Note: the PDK is modified. The flow below ran on IHP SG13G2 with a modified .lib file, in which the cells' delays, pin capacitances and power were randomly rescaled. The results are therefore not those of the original IHP SG13G2. The other PDK files (.lef, .gds, wire RC) are unchanged.

`src/rtl/memory_access_stage.sv`:
```
`default_nettype none
// ============================================================================
// memory_access_stage
//   Data-memory handshake, store lane steering, load alignment and MEM/WB reg.
//   Revision: 1.0
// ============================================================================
module memory_access_stage #(
  parameter int ADDR_WIDTH = 32
) (
  input  logic                  clk_i,
  input  logic                  rst_i,
  input  logic [31:0]           alu_result_mem_i,
  input  logic [31:0]           latest_rs2_value_mem_i,
  input  logic                  load_store_forward_sel_mem_i,
  input  logic                  reg_write_en_mem_i,
  input  logic                  is_load_instr_mem_i,
  input  logic                  is_store_instr_mem_i,
  input  logic [4:0]            rd_label_mem_i,
  input  logic [1:0]            wb_sel_mem_i,
  input  logic [31:0]           pc_mem_i,
  input  logic [2:0]            funct3_mem_i,
  output logic [31:0]           rd_value_mem_o,
  output logic                  reg_write_en_mem_o,
  output logic [4:0]            rd_label_mem_o,
  output logic                  stall_mem_o,
  output logic                  dmem_req_o,
  output logic                  dmem_we_o,
  output logic [ADDR_WIDTH-1:0] dmem_addr_o,
  output logic [31:0]           dmem_wdata_o,
  output logic [3:0]            dmem_be_o,
  input  logic                  dmem_ack_i,
  input  logic [31:0]           dmem_rdata_i,
  output logic [31:0]           rd_value_wb_o,
  output logic                  reg_write_en_wb_o,
  output logic [4:0]            rd_label_wb_o,
  output logic                  misaligned_exc_o
);

  typedef enum logic [0:0] {
    IDLE   = 1'b0,
    ACCESS = 1'b1
  } state_t;

  state_t      state;

  logic        mem_op;
  logic        misaligned;
  logic        launch;
  logic [1:0]  byte_off;
  logic [31:0] word_addr;
  logic [31:0] store_src;
  logic [31:0] store_data;
  logic [3:0]  store_be;
  logic [31:0] shifted;
  logic [31:0] load_data;
  logic [31:0] wb_value;

  assign mem_op    = is_load_instr_mem_i | is_store_instr_mem_i;
  assign byte_off  = alu_result_mem_i[1:0];
  assign word_addr = {alu_result_mem_i[31:2], 2'b00};

  // Reserved size encodings are rejected the same way as a bad alignment.
  always_comb begin
    misaligned = 1'b0;
    if (mem_op) begin
      case (funct3_mem_i)
        3'b001, 3'b101:         misaligned = alu_result_mem_i[0];
        3'b010:                 misaligned = |alu_result_mem_i[1:0];
        3'b011, 3'b110, 3'b111: misaligned = 1'b1;
        default:                misaligned = 1'b0;
      endcase
    end
  end

  assign launch      = (state == IDLE) && mem_op && !misaligned;
  assign stall_mem_o = !rst_i && (launch || ((state == ACCESS) && !dmem_ack_i));

  assign rd_value_mem_o     = (wb_sel_mem_i == 2'b10) ? (pc_mem_i + 32'd4) : alu_result_mem_i;
  assign reg_write_en_mem_o = reg_write_en_mem_i & ~misaligned;
  assign rd_label_mem_o     = rd_label_mem_i;

  assign store_src = load_store_forward_sel_mem_i ? rd_value_wb_o : latest_rs2_value_mem_i;

  always_comb begin
    store_data = store_src;
    store_be   = 4'b1111;
    if (is_store_instr_mem_i) begin
      case (funct3_mem_i[1:0])
        2'b00: begin
          store_data = {4{store_src[7:0]}};
          store_be   = 4'b0001 << byte_off;
        end
        2'b01: begin
          store_data = {2{store_src[15:0]}};
          store_be   = 4'b0011 << byte_off;
        end
        default: begin
          store_data = store_src;
          store_be   = 4'b1111;
        end
      endcase
    end
  end

  assign shifted = dmem_rdata_i >> {byte_off, 3'b000};

  always_comb begin
    case (funct3_mem_i)
      3'b000:  load_data = {{24{shifted[7]}}, shifted[7:0]};
      3'b001:  load_data = {{16{shifted[15]}}, shifted[15:0]};
      3'b100:  load_data = {24'd0, shifted[7:0]};
      3'b101:  load_data = {16'd0, shifted[15:0]};
      default: load_data = shifted;
    endcase
  end

  assign wb_value = (wb_sel_mem_i == 2'b01) ? load_data : rd_value_mem_o;

  always_ff @(posedge clk_i) begin
    if (rst_i) begin
      state             <= IDLE;
      dmem_req_o        <= 1'b0;
      dmem_we_o         <= 1'b0;
      dmem_addr_o       <= '0;
      dmem_wdata_o      <= 32'd0;
      dmem_be_o         <= 4'd0;
      rd_value_wb_o     <= 32'd0;
      reg_write_en_wb_o <= 1'b0;
      rd_label_wb_o     <= 5'd0;
      misaligned_exc_o  <= 1'b0;
    end else begin
      misaligned_exc_o <= misaligned && (state == IDLE);

      if (!stall_mem_o) begin
        rd_value_wb_o     <= wb_value;
        reg_write_en_wb_o <= reg_write_en_mem_o;
        rd_label_wb_o     <= rd_label_mem_i;
      end

      // Bus fields are frozen for the whole access; ack only matters in ACCESS.
      case (state)
        IDLE: begin
          if (launch) begin
            dmem_req_o   <= 1'b1;
            dmem_we_o    <= is_store_instr_mem_i;
            dmem_addr_o  <= word_addr[ADDR_WIDTH-1:0];
            dmem_wdata_o <= store_data;
            dmem_be_o    <= store_be;
            state        <= ACCESS;
          end
        end
        ACCESS: begin
          if (dmem_ack_i) begin
            dmem_req_o <= 1'b0;
            dmem_we_o  <= 1'b0;
            state      <= IDLE;
          end
        end
        default: state <= IDLE;
      endcase
    end
  end

endmodule
`default_nettype wire

```
`config.mk`:
```
export PLATFORM = ihp-sg13g2
export DESIGN_NAME = memory_access_stage
export DESIGN_NICKNAME = d
export VERILOG_FILES = /design/src/rtl/memory_access_stage.sv
export SDC_FILE = /design/constraint.sdc
export NUM_CORES = 1
export LEC_CHECK = 0
export ABC_AREA = 1
export BUFFER_PORTS_ARGS = -buffer_cell sg13g2_buf_4
export CORE_MARGIN = 25
export CORE_UTILIZATION = 50
export CTS_CLUSTER_DIAMETER = 150
export DETAILED_ROUTE_END_ITERATION = 12
export LIB_FILES = /design/modified/sg13g2_stdcell_typ_1p20V_25C.lib
export PLACE_DENSITY_LB_ADDON = 0.25
export SLEW_MARGIN = 20
export SYNTH_ARGS = -nofsm -noshare
export SYNTH_HDL_FRONTEND = slang
export SYNTH_SLANG_ARGS = --single-unit
```
`constraint.sdc`:
```
create_clock -name clk_i -period 1.56 [get_ports clk_i]
set_input_delay 0 -clock clk_i [delete_from_list [all_inputs] [get_ports clk_i]]
set_output_delay 0 -clock clk_i [all_outputs]
set_load 0.01 [all_outputs]
```
`ihp-sg13g2_excerpts/config.mk`:
```
# Excerpt of ihp-sg13g2/config.mk
# A value set with ?= is a default, which the design's own settings replace.
export DONT_USE_CELLS += \
sg13g2_lgcp_1 \
sg13g2_sighold \
sg13g2_slgcp_1 \
sg13g2_dfrbp_2
export MIN_ROUTING_LAYER    ?= Metal2
export MAX_ROUTING_LAYER    ?= Metal5
```
`ihp-sg13g2_excerpts/tech.lef`:
```
# Excerpt of ihp-sg13g2/lef/sg13g2_tech.lef
LAYER Metal2
  TYPE ROUTING ;
  DIRECTION VERTICAL ;
  PITCH 0.48 ;
  WIDTH 0.20 ;
END Metal2
LAYER Metal3
  TYPE ROUTING ;
  DIRECTION HORIZONTAL ;
  PITCH 0.42 ;
  WIDTH 0.20 ;
END Metal3
LAYER Metal4
  TYPE ROUTING ;
  DIRECTION VERTICAL ;
  PITCH 0.48 ;
  WIDTH 0.20 ;
END Metal4
LAYER Metal5
  TYPE ROUTING ;
  DIRECTION HORIZONTAL ;
  PITCH 0.42 ;
  WIDTH 0.20 ;
END Metal5
# Excerpt of ihp-sg13g2/lef/sg13g2_stdcell.lef
SITE CoreSite
  CLASS CORE ;
  SIZE 0.48 BY 3.78 ;
END CoreSite
```
`ihp-sg13g2_excerpts/setRC.tcl`:
```
# Excerpt of ihp-sg13g2/setRC.tcl
# Resistance in kohm and capacitance in pF, per um of wire. Final timing uses extracted values instead.
set_layer_rc -layer Metal2 -resistance 2.53519E-03 -capacitance 1.69121E-04
set_layer_rc -layer Metal3 -resistance 1.54329E-03 -capacitance 1.82832E-04
set_layer_rc -layer Metal4 -resistance 6.31424E-04 -capacitance 1.66454E-04
set_layer_rc -layer Metal5 -resistance 6.84051E-04 -capacitance 8.57431E-05
set_wire_rc -signal -resistance 2.07259E-03 -capacitance 1.73072E-04
set_wire_rc -clock -resistance 2.48603E-03 -capacitance 1.44812E-04
```
`ihp-sg13g2_excerpts/modified/cells.lib`:
```
/* modified .lib: these are not the original PDK's values */
/* Excerpt of the modified library that the flow read. Cells: for some kinds of gate, the type with
   the most instances after synthesis. Some cells of the worst setup path after synthesis are
   included. Some of that path's arcs have their delay table, with only the index points near the
   path's slews and loads. Further tables are examples, with their first few index points only.
   Other cells, attributes and tables are omitted. */
/* /design/modified/sg13g2_stdcell_typ_1p20V_25C.lib (modified) */
library (sg13g2_stdcell_typ_1p20V_25C) {
  delay_model : table_lookup;
  capacitive_load_unit (1,pf);
  leakage_power_unit : "1pW";
  time_unit : "1ns";
  voltage_unit : "1V";
  input_threshold_pct_fall : 50;
  input_threshold_pct_rise : 50;
  nom_voltage : 1.2;
  output_threshold_pct_fall : 50;
  output_threshold_pct_rise : 50;
  slew_lower_threshold_pct_fall : 20;
  slew_lower_threshold_pct_rise : 20;
  slew_upper_threshold_pct_fall : 80;
  slew_upper_threshold_pct_rise : 80;
  power_lut_template (POWER_7x7ds1) {
    variable_1 : input_transition_time;
    variable_2 : total_output_net_capacitance;
  }
  lu_table_template (TIMING_DELAY_7x7ds1) {
    variable_1 : input_net_transition;
    variable_2 : total_output_net_capacitance;
  }
  power_lut_template (passive_POWER_7x1ds1) {
    variable_1 : input_transition_time;
  }
  cell (sg13g2_a21oi_1) {
    area : 9.072;
    cell_leakage_power : 75.5548;
    pin (Y) {
      direction : "output";
      function : "!((A1*A2)+B1)";
      timing () {
        related_pin : "A1";
        timing_sense : negative_unate;
        timing_type : combinational;
        cell_fall (TIMING_DELAY_7x7ds1) {
          index_1 ("0.0186, 0.0966");
          index_2 ("0.001, 0.0234, 0.039");
          values ( \
            "0.0193487, 0.0657957, 0.0971685", \
            "0.03363, 0.0863806, 0.118037" \
          );
        }
      }
      internal_power () {
        related_pin : "B1";
        rise_power (POWER_7x7ds1) {
          index_1 ("0.0186, 0.0966");
          index_2 ("0.001, 0.0234, 0.039");
          values ( \
            "0.00359379, 0.00431083, 0.00424468", \
            "0.00349853, 0.00391202, 0.00398898" \
          );
        }
      }
    }
    pin (A1) {
      direction : "input";
      capacitance : 0.00388796;
    }
    pin (A2) {
      direction : "input";
      capacitance : 0.00393384;
    }
    pin (B1) {
      direction : "input";
      capacitance : 0.00371299;
    }
  }
  cell (sg13g2_and3_1) {
    area : 12.7008;
    cell_leakage_power : 117.33;
    pin (X) {
      direction : "output";
      function : "(A*B*C)";
      timing () {
        related_pin : "A";
        timing_sense : positive_unate;
        timing_type : combinational;
        cell_rise (TIMING_DELAY_7x7ds1) {
          index_1 ("0.0186, 0.0966");
          index_2 ("0.001, 0.0234");
          values ( \
            "0.0773143, 0.142337", \
            "0.104662, 0.170123" \
          );
        }
      }
    }
    pin (A) {
      direction : "input";
      capacitance : 0.00301751;
    }
    pin (B) {
      direction : "input";
      capacitance : 0.00299215;
    }
    pin (C) {
      direction : "input";
      capacitance : 0.00300175;
    }
  }
  cell (sg13g2_buf_1) {
    area : 7.2576;
    cell_leakage_power : 68.3965;
    pin (X) {
      direction : "output";
      function : "A";
      timing () {
        related_pin : "A";
        timing_sense : positive_unate;
        timing_type : combinational;
        cell_rise (TIMING_DELAY_7x7ds1) {
          index_1 ("0.0186, 0.0966");
          index_2 ("0.001, 0.0234, 0.039");
          values ( \
            "0.0248504, 0.0576575, 0.0794455", \
            "0.0414872, 0.074614, 0.0964375" \
          );
        }
      }
    }
    pin (A) {
      direction : "input";
      capacitance : 0.0024671;
    }
  }
  cell (sg13g2_dfrbpq_1) {
    area : 48.9888;
    cell_leakage_power : 347.151;
    pin (Q) {
      direction : "output";
      function : "IQ";
      timing () {
        related_pin : "CLK";
        timing_sense : non_unate;
        timing_type : rising_edge;
        cell_rise (TIMING_DELAY_7x7ds1) {
          index_1 ("0.0186, 0.0966, 0.174");
          index_2 ("0.001, 0.0234, 0.039");
          values ( \
            "0.114108, 0.161736, 0.193357", \
            "0.141535, 0.189582, 0.221288", \
            "0.160273, 0.208232, 0.23993" \
          );
        }
      }
    }
    pin (CLK) {
      direction : "input";
      capacitance : 0.00288047;
      internal_power () {
        rise_power (passive_POWER_7x1ds1) {
          index_1 ("0.0186, 0.0966");
          values ( \
            "0.0145818, 0.0140719" \
          );
        }
      }
    }
    pin (D) {
      direction : "input";
      capacitance : 0.0014764;
    }
    pin (RESET_B) {
      direction : "input";
      capacitance : 0.00529013;
    }
    ff (IQ,IQN) {
      clear : "RESET_B'";
      clocked_on : "CLK";
      next_state : "D";
    }
  }
  cell (sg13g2_inv_1) {
    area : 5.4432;
    cell_leakage_power : 51.6626;
    pin (Y) {
      direction : "output";
      function : "!(A)";
      timing () {
        related_pin : "A";
        timing_sense : negative_unate;
        timing_type : combinational;
        cell_fall (TIMING_DELAY_7x7ds1) {
          index_1 ("0.0186, 0.0966");
          index_2 ("0.001, 0.0234");
          values ( \
            "0.0119303, 0.0432889", \
            "0.0238105, 0.07071" \
          );
        }
      }
    }
    pin (A) {
      direction : "input";
      capacitance : 0.0029248;
    }
  }
  cell (sg13g2_nand2_1) {
    area : 7.2576;
    cell_leakage_power : 53.6221;
    pin (Y) {
      direction : "output";
      function : "!(A*B)";
    }
    pin (A) {
      direction : "input";
      capacitance : 0.00392486;
    }
    pin (B) {
      direction : "input";
      capacitance : 0.00405024;
    }
  }
  cell (sg13g2_nand3_1) {
    area : 9.072;
    pin (Y) {
      direction : "output";
      function : "!(A*B*C)";
      timing () {
        related_pin : "B";
        timing_sense : negative_unate;
        timing_type : combinational;
        cell_rise (TIMING_DELAY_7x7ds1) {
          index_1 ("0.0186, 0.0966");
          index_2 ("0.001, 0.0234");
          values ( \
            "0.0156547, 0.0493405", \
            "0.0302349, 0.0723042" \
          );
        }
      }
    }
    pin (A) {
      direction : "input";
      capacitance : 0.00391649;
    }
    pin (B) {
      direction : "input";
      capacitance : 0.00409291;
    }
    pin (C) {
      direction : "input";
      capacitance : 0.00405167;
    }
  }
  cell (sg13g2_nor2_1) {
    area : 7.2576;
    cell_leakage_power : 78.7773;
    pin (Y) {
      direction : "output";
      function : "!(A+B)";
    }
    pin (A) {
      direction : "input";
      capacitance : 0.00337515;
    }
    pin (B) {
      direction : "input";
      capacitance : 0.00324016;
    }
  }
  cell (sg13g2_nor3_2) {
    area : 16.3296;
    pin (Y) {
      direction : "output";
      function : "!(A+B+C)";
      timing () {
        related_pin : "A";
        timing_sense : negative_unate;
        timing_type : combinational;
        cell_rise (TIMING_DELAY_7x7ds1) {
          index_1 ("0.0186, 0.0966, 0.174");
          index_2 ("0.001, 0.0468");
          values ( \
            "0.0397976, 0.156472", \
            "0.0540875, 0.172066", \
            "0.0625717, 0.184457" \
          );
        }
      }
    }
    pin (A) {
      direction : "input";
      capacitance : 0.00639326;
    }
    pin (B) {
      direction : "input";
      capacitance : 0.0063845;
    }
    pin (C) {
      direction : "input";
      capacitance : 0.00618475;
    }
  }
  cell (sg13g2_o21ai_1) {
    area : 9.072;
    cell_leakage_power : 100.046;
    pin (Y) {
      direction : "output";
      function : "!((A1+A2)*B1)";
      timing () {
        related_pin : "A2";
        timing_sense : negative_unate;
        timing_type : combinational;
        cell_rise (TIMING_DELAY_7x7ds1) {
          index_1 ("0.0186, 0.0966");
          index_2 ("0.001, 0.0234");
          values ( \
            "0.0339206, 0.125491", \
            "0.0509805, 0.146155" \
          );
        }
      }
      internal_power () {
        related_pin : "B1";
        rise_power (POWER_7x7ds1) {
          index_1 ("0.0186, 0.0966, 0.174");
          index_2 ("0.001, 0.0234");
          values ( \
            "0.00234755, 0.00305944", \
            "0.00213496, 0.00273227", \
            "0.00234049, 0.00253175" \
          );
        }
      }
    }
    pin (A1) {
      direction : "input";
      capacitance : 0.00370871;
    }
    pin (A2) {
      direction : "input";
      capacitance : 0.00367466;
    }
    pin (B1) {
      direction : "input";
      capacitance : 0.00353059;
    }
  }
  cell (sg13g2_tiehi) {
    area : 7.2576;
    cell_leakage_power : 52.8402;
    pin (L_HI) {
      direction : "output";
      function : "1";
    }
  }
  cell (sg13g2_xnor2_1) {
    area : 14.5152;
    cell_leakage_power : 177.238;
    pin (Y) {
      direction : "output";
      function : "!(A^B)";
      timing () {
        related_pin : "A";
        timing_sense : non_unate;
        timing_type : combinational;
        cell_rise (TIMING_DELAY_7x7ds1) {
          index_1 ("0.0186, 0.0966");
          index_2 ("0.001, 0.0234, 0.039");
          values ( \
            "0.0407971, 0.139811, 0.20726", \
            "0.0614534, 0.163937, 0.231659" \
          );
        }
      }
    }
    pin (A) {
      direction : "input";
      capacitance : 0.0062964;
    }
    pin (B) {
      direction : "input";
      capacitance : 0.00569891;
    }
  }
}
```
(results with the modified .lib)
# Word level (Yosys, flattened, before mapping)
# Cells that the tools add are included.
# word_totals
output_inout_bits	148
reg_bits	108
# op_classes
mux	18
shifts	3
bitwise_logic	4
reduce_logical	16
add_sub_neg	1
eq_ne	12
# op_table
operator	count
two-way mux 32 bit	4
case mux 32 bit (4 select lines)	1
case mux 32 bit (2 select lines)	1
adder 32 x 3 -> 32 bit (second input constant)	1
right shift 32 x 5 -> 32 bit	1
equality test 3 bit (second input constant)	4
case mux 4 bit (2 select lines)	1
equality test 3 x 2 -> 1 bit (second input constant)	2
two-way mux 1 bit	6
case mux 1 bit (2 select lines)	3
logical AND 1 bit	5
equality test 2 x 1 -> 1 bit (second input constant)	2
two-way mux 4 bit	1
inequality test 2 bit (second input constant)	2
AND reduction 2 bit	2
OR reduction 2 bit	2
<< shifter 1 x 2 -> 4 bit (first input constant)	1
<< shifter 2 x 2 -> 4 bit (first input constant)	1
equality test 3 x 1 -> 1 bit (second input constant)	1
zero test 1 bit	3
zero test 3 bit	1
case mux 1 bit (3 select lines)	1
OR reduction 3 bit	1
equality test 2 bit (second input constant)	1
5 further kinds	6

# Depth between registers and ports, before layout
# depth
word_depth	8
ltp_mapped	16
mapped_depth_nobuf	16

# Worst setup path after synthesis
# No wires, ideal clock.
# synth_path
kind	input port to flip-flop
from	in pc_mem_i[4]
to	reg rd_value_wb_o[30]
arrival_time_ns	1.075
setup_time_ns	0.085
path_slack_ns	0.400
path_stages	15
path_cell_list	inv_1 -> nor3_2 -> nand4_1 -> nor3_2 -> nand4_1 -> nor3_2 -> nand4_1 -> nor3_2 -> nand4_1 -> nor3_1 -> nand2_1 -> nand3_1 -> nand2_1 -> o21ai_1 -> a21oi_1
# synth_via
elab_chain_len	3
# synth_lines
item	line_no	source
from (decl)	20	input logic [31:0] pc_mem_i,
adder 32 x 3 -> 32 bit	78	assign rd_value_mem_o = (wb_sel_mem_i == 2'b10) ? (pc_mem_i + 32'd4) : alu_result_mem_i;
two-way mux 32 bit	78	
via rd_value_mem_o[30]	22	output logic [31:0] rd_value_mem_o,
two-way mux 32 bit	117	assign wb_value = (wb_sel_mem_i == 2'b01) ? load_data : rd_value_mem_o;
to (signal assigned)	135	rd_value_wb_o <= wb_value;
to (decl)	33	output logic [31:0] rd_value_wb_o,
# The timed path passes the listed nets, and every way through them passes these cells.
# A chain may end at the register's enable or synchronous reset.

# Worst setup path after layout
# layout_path
from	in pc_mem_i[2]
to	out rd_value_mem_o[29]
# layout_via
elab_chain_len	2
# layout_lines
item	line_no
adder 32 x 3 -> 32 bit	78
two-way mux 32 bit	78
to (decl)	22
# No other way between the ends.

# The excerpt's cells in the synthesized netlist
# synth_cells_by_type
cell_type	count	total_area_um2
o21ai_1	189	1714.6
a21oi_1	176	1596.7
dfrbpq_1	108	5290.8
inv_1	103	560.6
nand2_1	83	602.4
nor2_1	67	486.3
buf_1	65	471.7
nand3_1	31	281.2
nor3_2	4	65.3
xnor2_1	3	43.5
and3_1	2	25.4
tiehi	1	7.3
types not in the excerpt (15)	119	1255.4
all cells	951	12401.2

# Cell delays on the worst setup path before layout
# No wires, ideal clock.
# synth_launch
kind	input port to flip-flop
port_arrival_ns	0.0000
# synth_arcs
cell_type	pins	edges	input_transition_ns	fanout	load_cap_pF	cell_delay_ns	out_arrival_ns
inv_1	A to Y	rise to fall	0.0000	3	0.0138	0.0248	0.0248
nor3_2	A to Y	fall to rise	0.0263	3	0.0102	0.0648	0.0896
nand4_1	A to Y	rise to fall	0.0577	4	0.0170	0.1062	0.1959
nor3_2	C to Y	fall to rise	0.1160	3	0.0102	0.0667	0.2626
nand4_1	A to Y	rise to fall	0.0644	4	0.0191	0.1169	0.3794
nor3_2	C to Y	fall to rise	0.1275	5	0.0183	0.0902	0.4697
nand4_1	A to Y	rise to fall	0.0916	4	0.0169	0.1131	0.5828
nor3_2	C to Y	fall to rise	0.1165	6	0.0230	0.1014	0.6842
nand4_1	A to Y	rise to fall	0.1064	4	0.0169	0.1163	0.8005
nor3_1	C to Y	fall to rise	0.1175	2	0.0080	0.0851	0.8855
nand2_1	A to Y	rise to fall	0.0849	2	0.0078	0.0440	0.9295
nand3_1	B to Y	fall to rise	0.0353	1	0.0040	0.0235	0.9530
nand2_1	A to Y	rise to fall	0.0234	2	0.0135	0.0448	0.9978
o21ai_1	A2 to Y	fall to rise	0.0461	1	0.0038	0.0518	1.0495
a21oi_1	A1 to Y	rise to fall	0.0454	1	0.0015	0.0253	1.0748
# synth_path_end
arrival_time_ns	1.0748
t_required_ns	1.4748
path_slack_ns	0.4000

(results with the modified .lib)
==> qor_table.md <==
| Result | This run | Unit |
|:---|:---|:---|
| Result of the run | finished, violations left | - |
| Violated checks | fanout limit | - |
| Combined global-route utilization of all metal layers | 12.8 | % |
| Min cycle time layout | 1340 | ps |
| Initial core utilization | 51.0 | % |
| Total non-filler cell area in the finished layout | 18800 | sq um |
| Max H-tree Level | 4 | - |
| Via count of the first global-routing pass | 7974 | - |
| Most used flip-flop cell after synthesis | dfrbpq_1 | - |
| Post-synth top area cell | dfrbpq_1 | - |
| Area of the mapped netlist | 12400 | sq um |
| TritonRoute pass-1 iters | 5 | - |
| Placer congestion estimate | 0.610 | - |
| Site row count | 41 | - |
| Multi-input combinational cell area | 5850 | sq um |
| Portion of the post-synthesis area used by sequential elements | 42.7 | % |
| Leading cell types by count after synthesis | o21ai_1 (189), a21oi_1 (176), dfrbpq_1 (108) | - |
| Buffers added on ports | 290 | - |
| Leakage Power | 387 | nW |
| Number of slew-limit violations in the final report | 0 | - |
| First-iteration detailed-routing DRC count | 646 | - |
| Layout Cells excl Fill | 1426 | - |
| Kind of cell with the highest combined delay on the critical path | simple AND/OR/NAND/NOR gates | - |
| Die outline height | 207 | microns |
| Vias after detailed routing | 8305 | - |
| Worst path required time | 1560 | ps |
| Post-Route Skew | 12.3 | ps |
| Number of maximum-capacitance violations | 0 | - |
| Most frequently used cell type in the post-synthesis netlist | o21ai_1 | - |
| Number of ports placed on the die boundary | 293 | - |
| Peak supply drop | 0.0160 | V |
| Cells after synthesis | 951 | - |
| Clock input transition at the sequential cells of the worst setup and hold paths | 10 | ps |
| Cell Pwr Density | 581 | nW/um^2 |
| Per-cell routed wire length | 29.4 | microns |
| Number of buffers between clock root and the deepest sink | 2 | - |
| Clock tree from TritonCTS | done | - |
| Fraction of final layout cells sized beyond drive strength 1 | 22.0 | % |
| HPWL after detailed placement | 35100 | microns |
| Synthesized area per cell | 13.0 | sq um |
| Fin Hold WS | 28.3 | ps |
| CP Class | input pin to output pin | - |
| Register bit count reported by yosys | 108 | - |
| Horizontal die dimension | 207 | microns |
| Cell variety after synth | 27 | - |
| Detailed-route wire length | 42000 | microns |
| Arrival time at the worst endpoint | 1340 | ps |
| Nature of the critical path endpoint | output pin | - |
| Area overhead of the layout relative to synthesis | 51.3 | % |
| Hold Vio Cnt, Final | 0 | - |
| Placed Cells incl. Taps | 1368 | - |
| Clock root buffer master | buf_8 | - |
| Total buffers and inverters traversed by the critical path | 2 | - |
| Final sum of negative setup slack | 0 | ps |
| Cell types occupying the most area after synthesis | dfrbpq_1 (43%), o21ai_1 (14%), a21oi_1 (13%) | - |
| DR vias/cell | 5.82 | - |
| Number of antenna violations at the first check in global routing | 0 | - |
| Warnings from Yosys | 1 | - |
| Wire length of the first global-routing pass | 60100 | microns |
| Headroom to the max-slew limit | 90.9 | % |
| Critical-path cell list | buf_4 > nand2_2 > nor3_2 > nand4_1 > nor3_2 > nand4_1 > nor3_2 > nand4_1 > nor3_2 > nand4_1 > nor2_2 > nand3_1 > nand2b_1 > nand3_1 > nand2_1 > buf_4 | - |
| Num Clock Sinks | 108 | - |
| TritonCTS Buffers | 17 | - |
| Post-route fraction of the period consumed by the critical path | 85.9 | % |
| Pins over their fanout limit | 1 | - |
| Slew of the pin with the lowest slew margin | 228 | ps |
| Number of tap cells added at floorplan | 0 | - |
| Worst Path Max Fanout | 6 | - |
| Grt ovf | 0 | - |
| Placed Area | 17400 | sq um |
| Achievable Freq | 746 | MHz |
| Yosys top cell area share | 42.7 | % |
| Startpoint type of the worst setup path | input pin | - |
| Residual DRC count | 0 | - |
| Worst min-delay path category | input pin to register | - |
| FF+latch area | 5290 | sq um |
| Maximum number of pins on one net before global-route repair | 17 | - |
| RSZ-0062 raised after global routing | no | - |
| Filler cells | 1113 | - |
| Cell with the largest stage delay on the worst path | nand4_1 | - |
| Post-cts sizing count | 0 | - |
| Diodes inserted | 0 | - |
| Count of antenna-violating nets left after detailed routing | 0 | - |
| Later-pin clock latency in the skew report | 150 | ps |
| Final setup violation count | 0 | - |
| Net total in the final layout | 1569 | - |
| Die Footprint | 43100 | sq um |
| Worst path max stage delay | 140 | ps |
| Area inside the core boundary | 24300 | sq um |
## cells by family (layout without fill, tap and decap cells)
family / Yosys count / after routing / share of synthesized area [%]
flip-flops: 108 / 108 / 42.7
AND/OR/NAND/NOR: 282 / 282 / 18.8
buffers and inverters: 178 / 545 / 10.0
XOR/XNOR: 4 / 4 / 0.468
other: 2 / 110 / 0.117
AO/OA/AOI/OAI: 377 / 377 / 27.9
## sequential cells by signal, summed over array words and instances, names as in the netlist
register,cells
dmem_wdata_o,32
rd_value_wb_o,32
dmem_addr_o,30
rd_label_wb_o,5
dmem_be_o,4
dmem_req_o,1
dmem_we_o,1
misaligned_exc_o,1
reg_write_en_wb_o,1
state,1
## worst reg2reg max path, stage delays in order (launching register included)
cell and delay (ps):
dfrbpq_1 130, inv_1 40, nand2_1 60, buf_1 90, buf_1 100, buf_1 100
buf_1 90, buf_1 110, o21ai_1 60, a21oi_1 40
## final timing paths
check	start	end	slack, ps	depth (start not counted)
worst max-delay path	pc_mem_i[2]	rd_value_mem_o[29]	220	16
worst min-delay path	dmem_ack_i	dmem_we_o$_SDFFE_PP0P_	30	4
worst max register to register	state$_SDFF_PP0_	dmem_addr_o[20]$_SDFFE_PP0P_	670	9
worst min register to register	dmem_wdata_o[11]$_SDFFE_PP0P_	dmem_wdata_o[11]$_SDFFE_PP0P_	190	2
## metrics by stage
| step | utilization, % | total power, W | setup slack [ps] |
|---|---|---|---|
| 6_report | 77.2 | 0.0109 | 220 |
| 5_1_grt | 77.2 | 0.0112 | 94.6 |
| 3_5_place_dp | 71.5 | 0.00749 | 159 |
| 3_3_place_gp | 71.5 | 0.00746 | 273 |
| 4_1_cts | 77.2 | 0.0109 | 262 |
| 2_1_floorplan | - | 0.00632 | 400 |
## per-layer routing
| metal | GRT usage [%] | wire length, microns |
|---|---|---|
| Metal2 | 32.3 | 20700 |
| Metal4 | 0.900 | 2960 |
| Metal3 | 19.6 | 18300 |
| Metal5 | 0 | 43 |
## layout by cell type, fill, tap and decap left out, types with 5 or more instances in the layout
cell type      synthesis  layout
inv_1                103     107
buf_1                 65      94
nor2_1                67      67
nor2b_1                6       6
a21o_1                 5       5
a21oi_1              176     176
dfrbpq_1             108     108
buf_16                 0      16
dlygate4sd3_1          0      37
buf_4                  1     290
nand2_1               83      83
nand2b_1              75      75
a22oi_1                5       5
tiehi                  1     108
nand3_1               31      31
o21ai_1              189     189
nor3_1                 6       6
## what timing repair did
item                                    CTS  global route
setup buffers                             0             0
endpoints found under the setup margin    0             0
hold buffers                             37             0
hold endpoints to repair                 43             0
## layout make-up
cell class	count	area share, %
clock inverter	4	0.116
tie	110	4.25
timing repair buffer	421	29.3
multi-input combinational	663	31.2
sequential	108	28.2
clock buffer	17	3.99
inverter	103	2.99
## report_power, final
| group | total, W | switching [W] | internal (W) |
|---|---|---|---|
| Sequential | 0.00551 | 0.000131 | 0.00538 |
| Clock | 0.00332 | 0.000850 | 0.00247 |
| Combinational | 0.00207 | 0.000883 | 0.00118 |
| Total | 0.0109 | 0.00186 | 0.00904 |
Power figures use the tool's default switching activity.
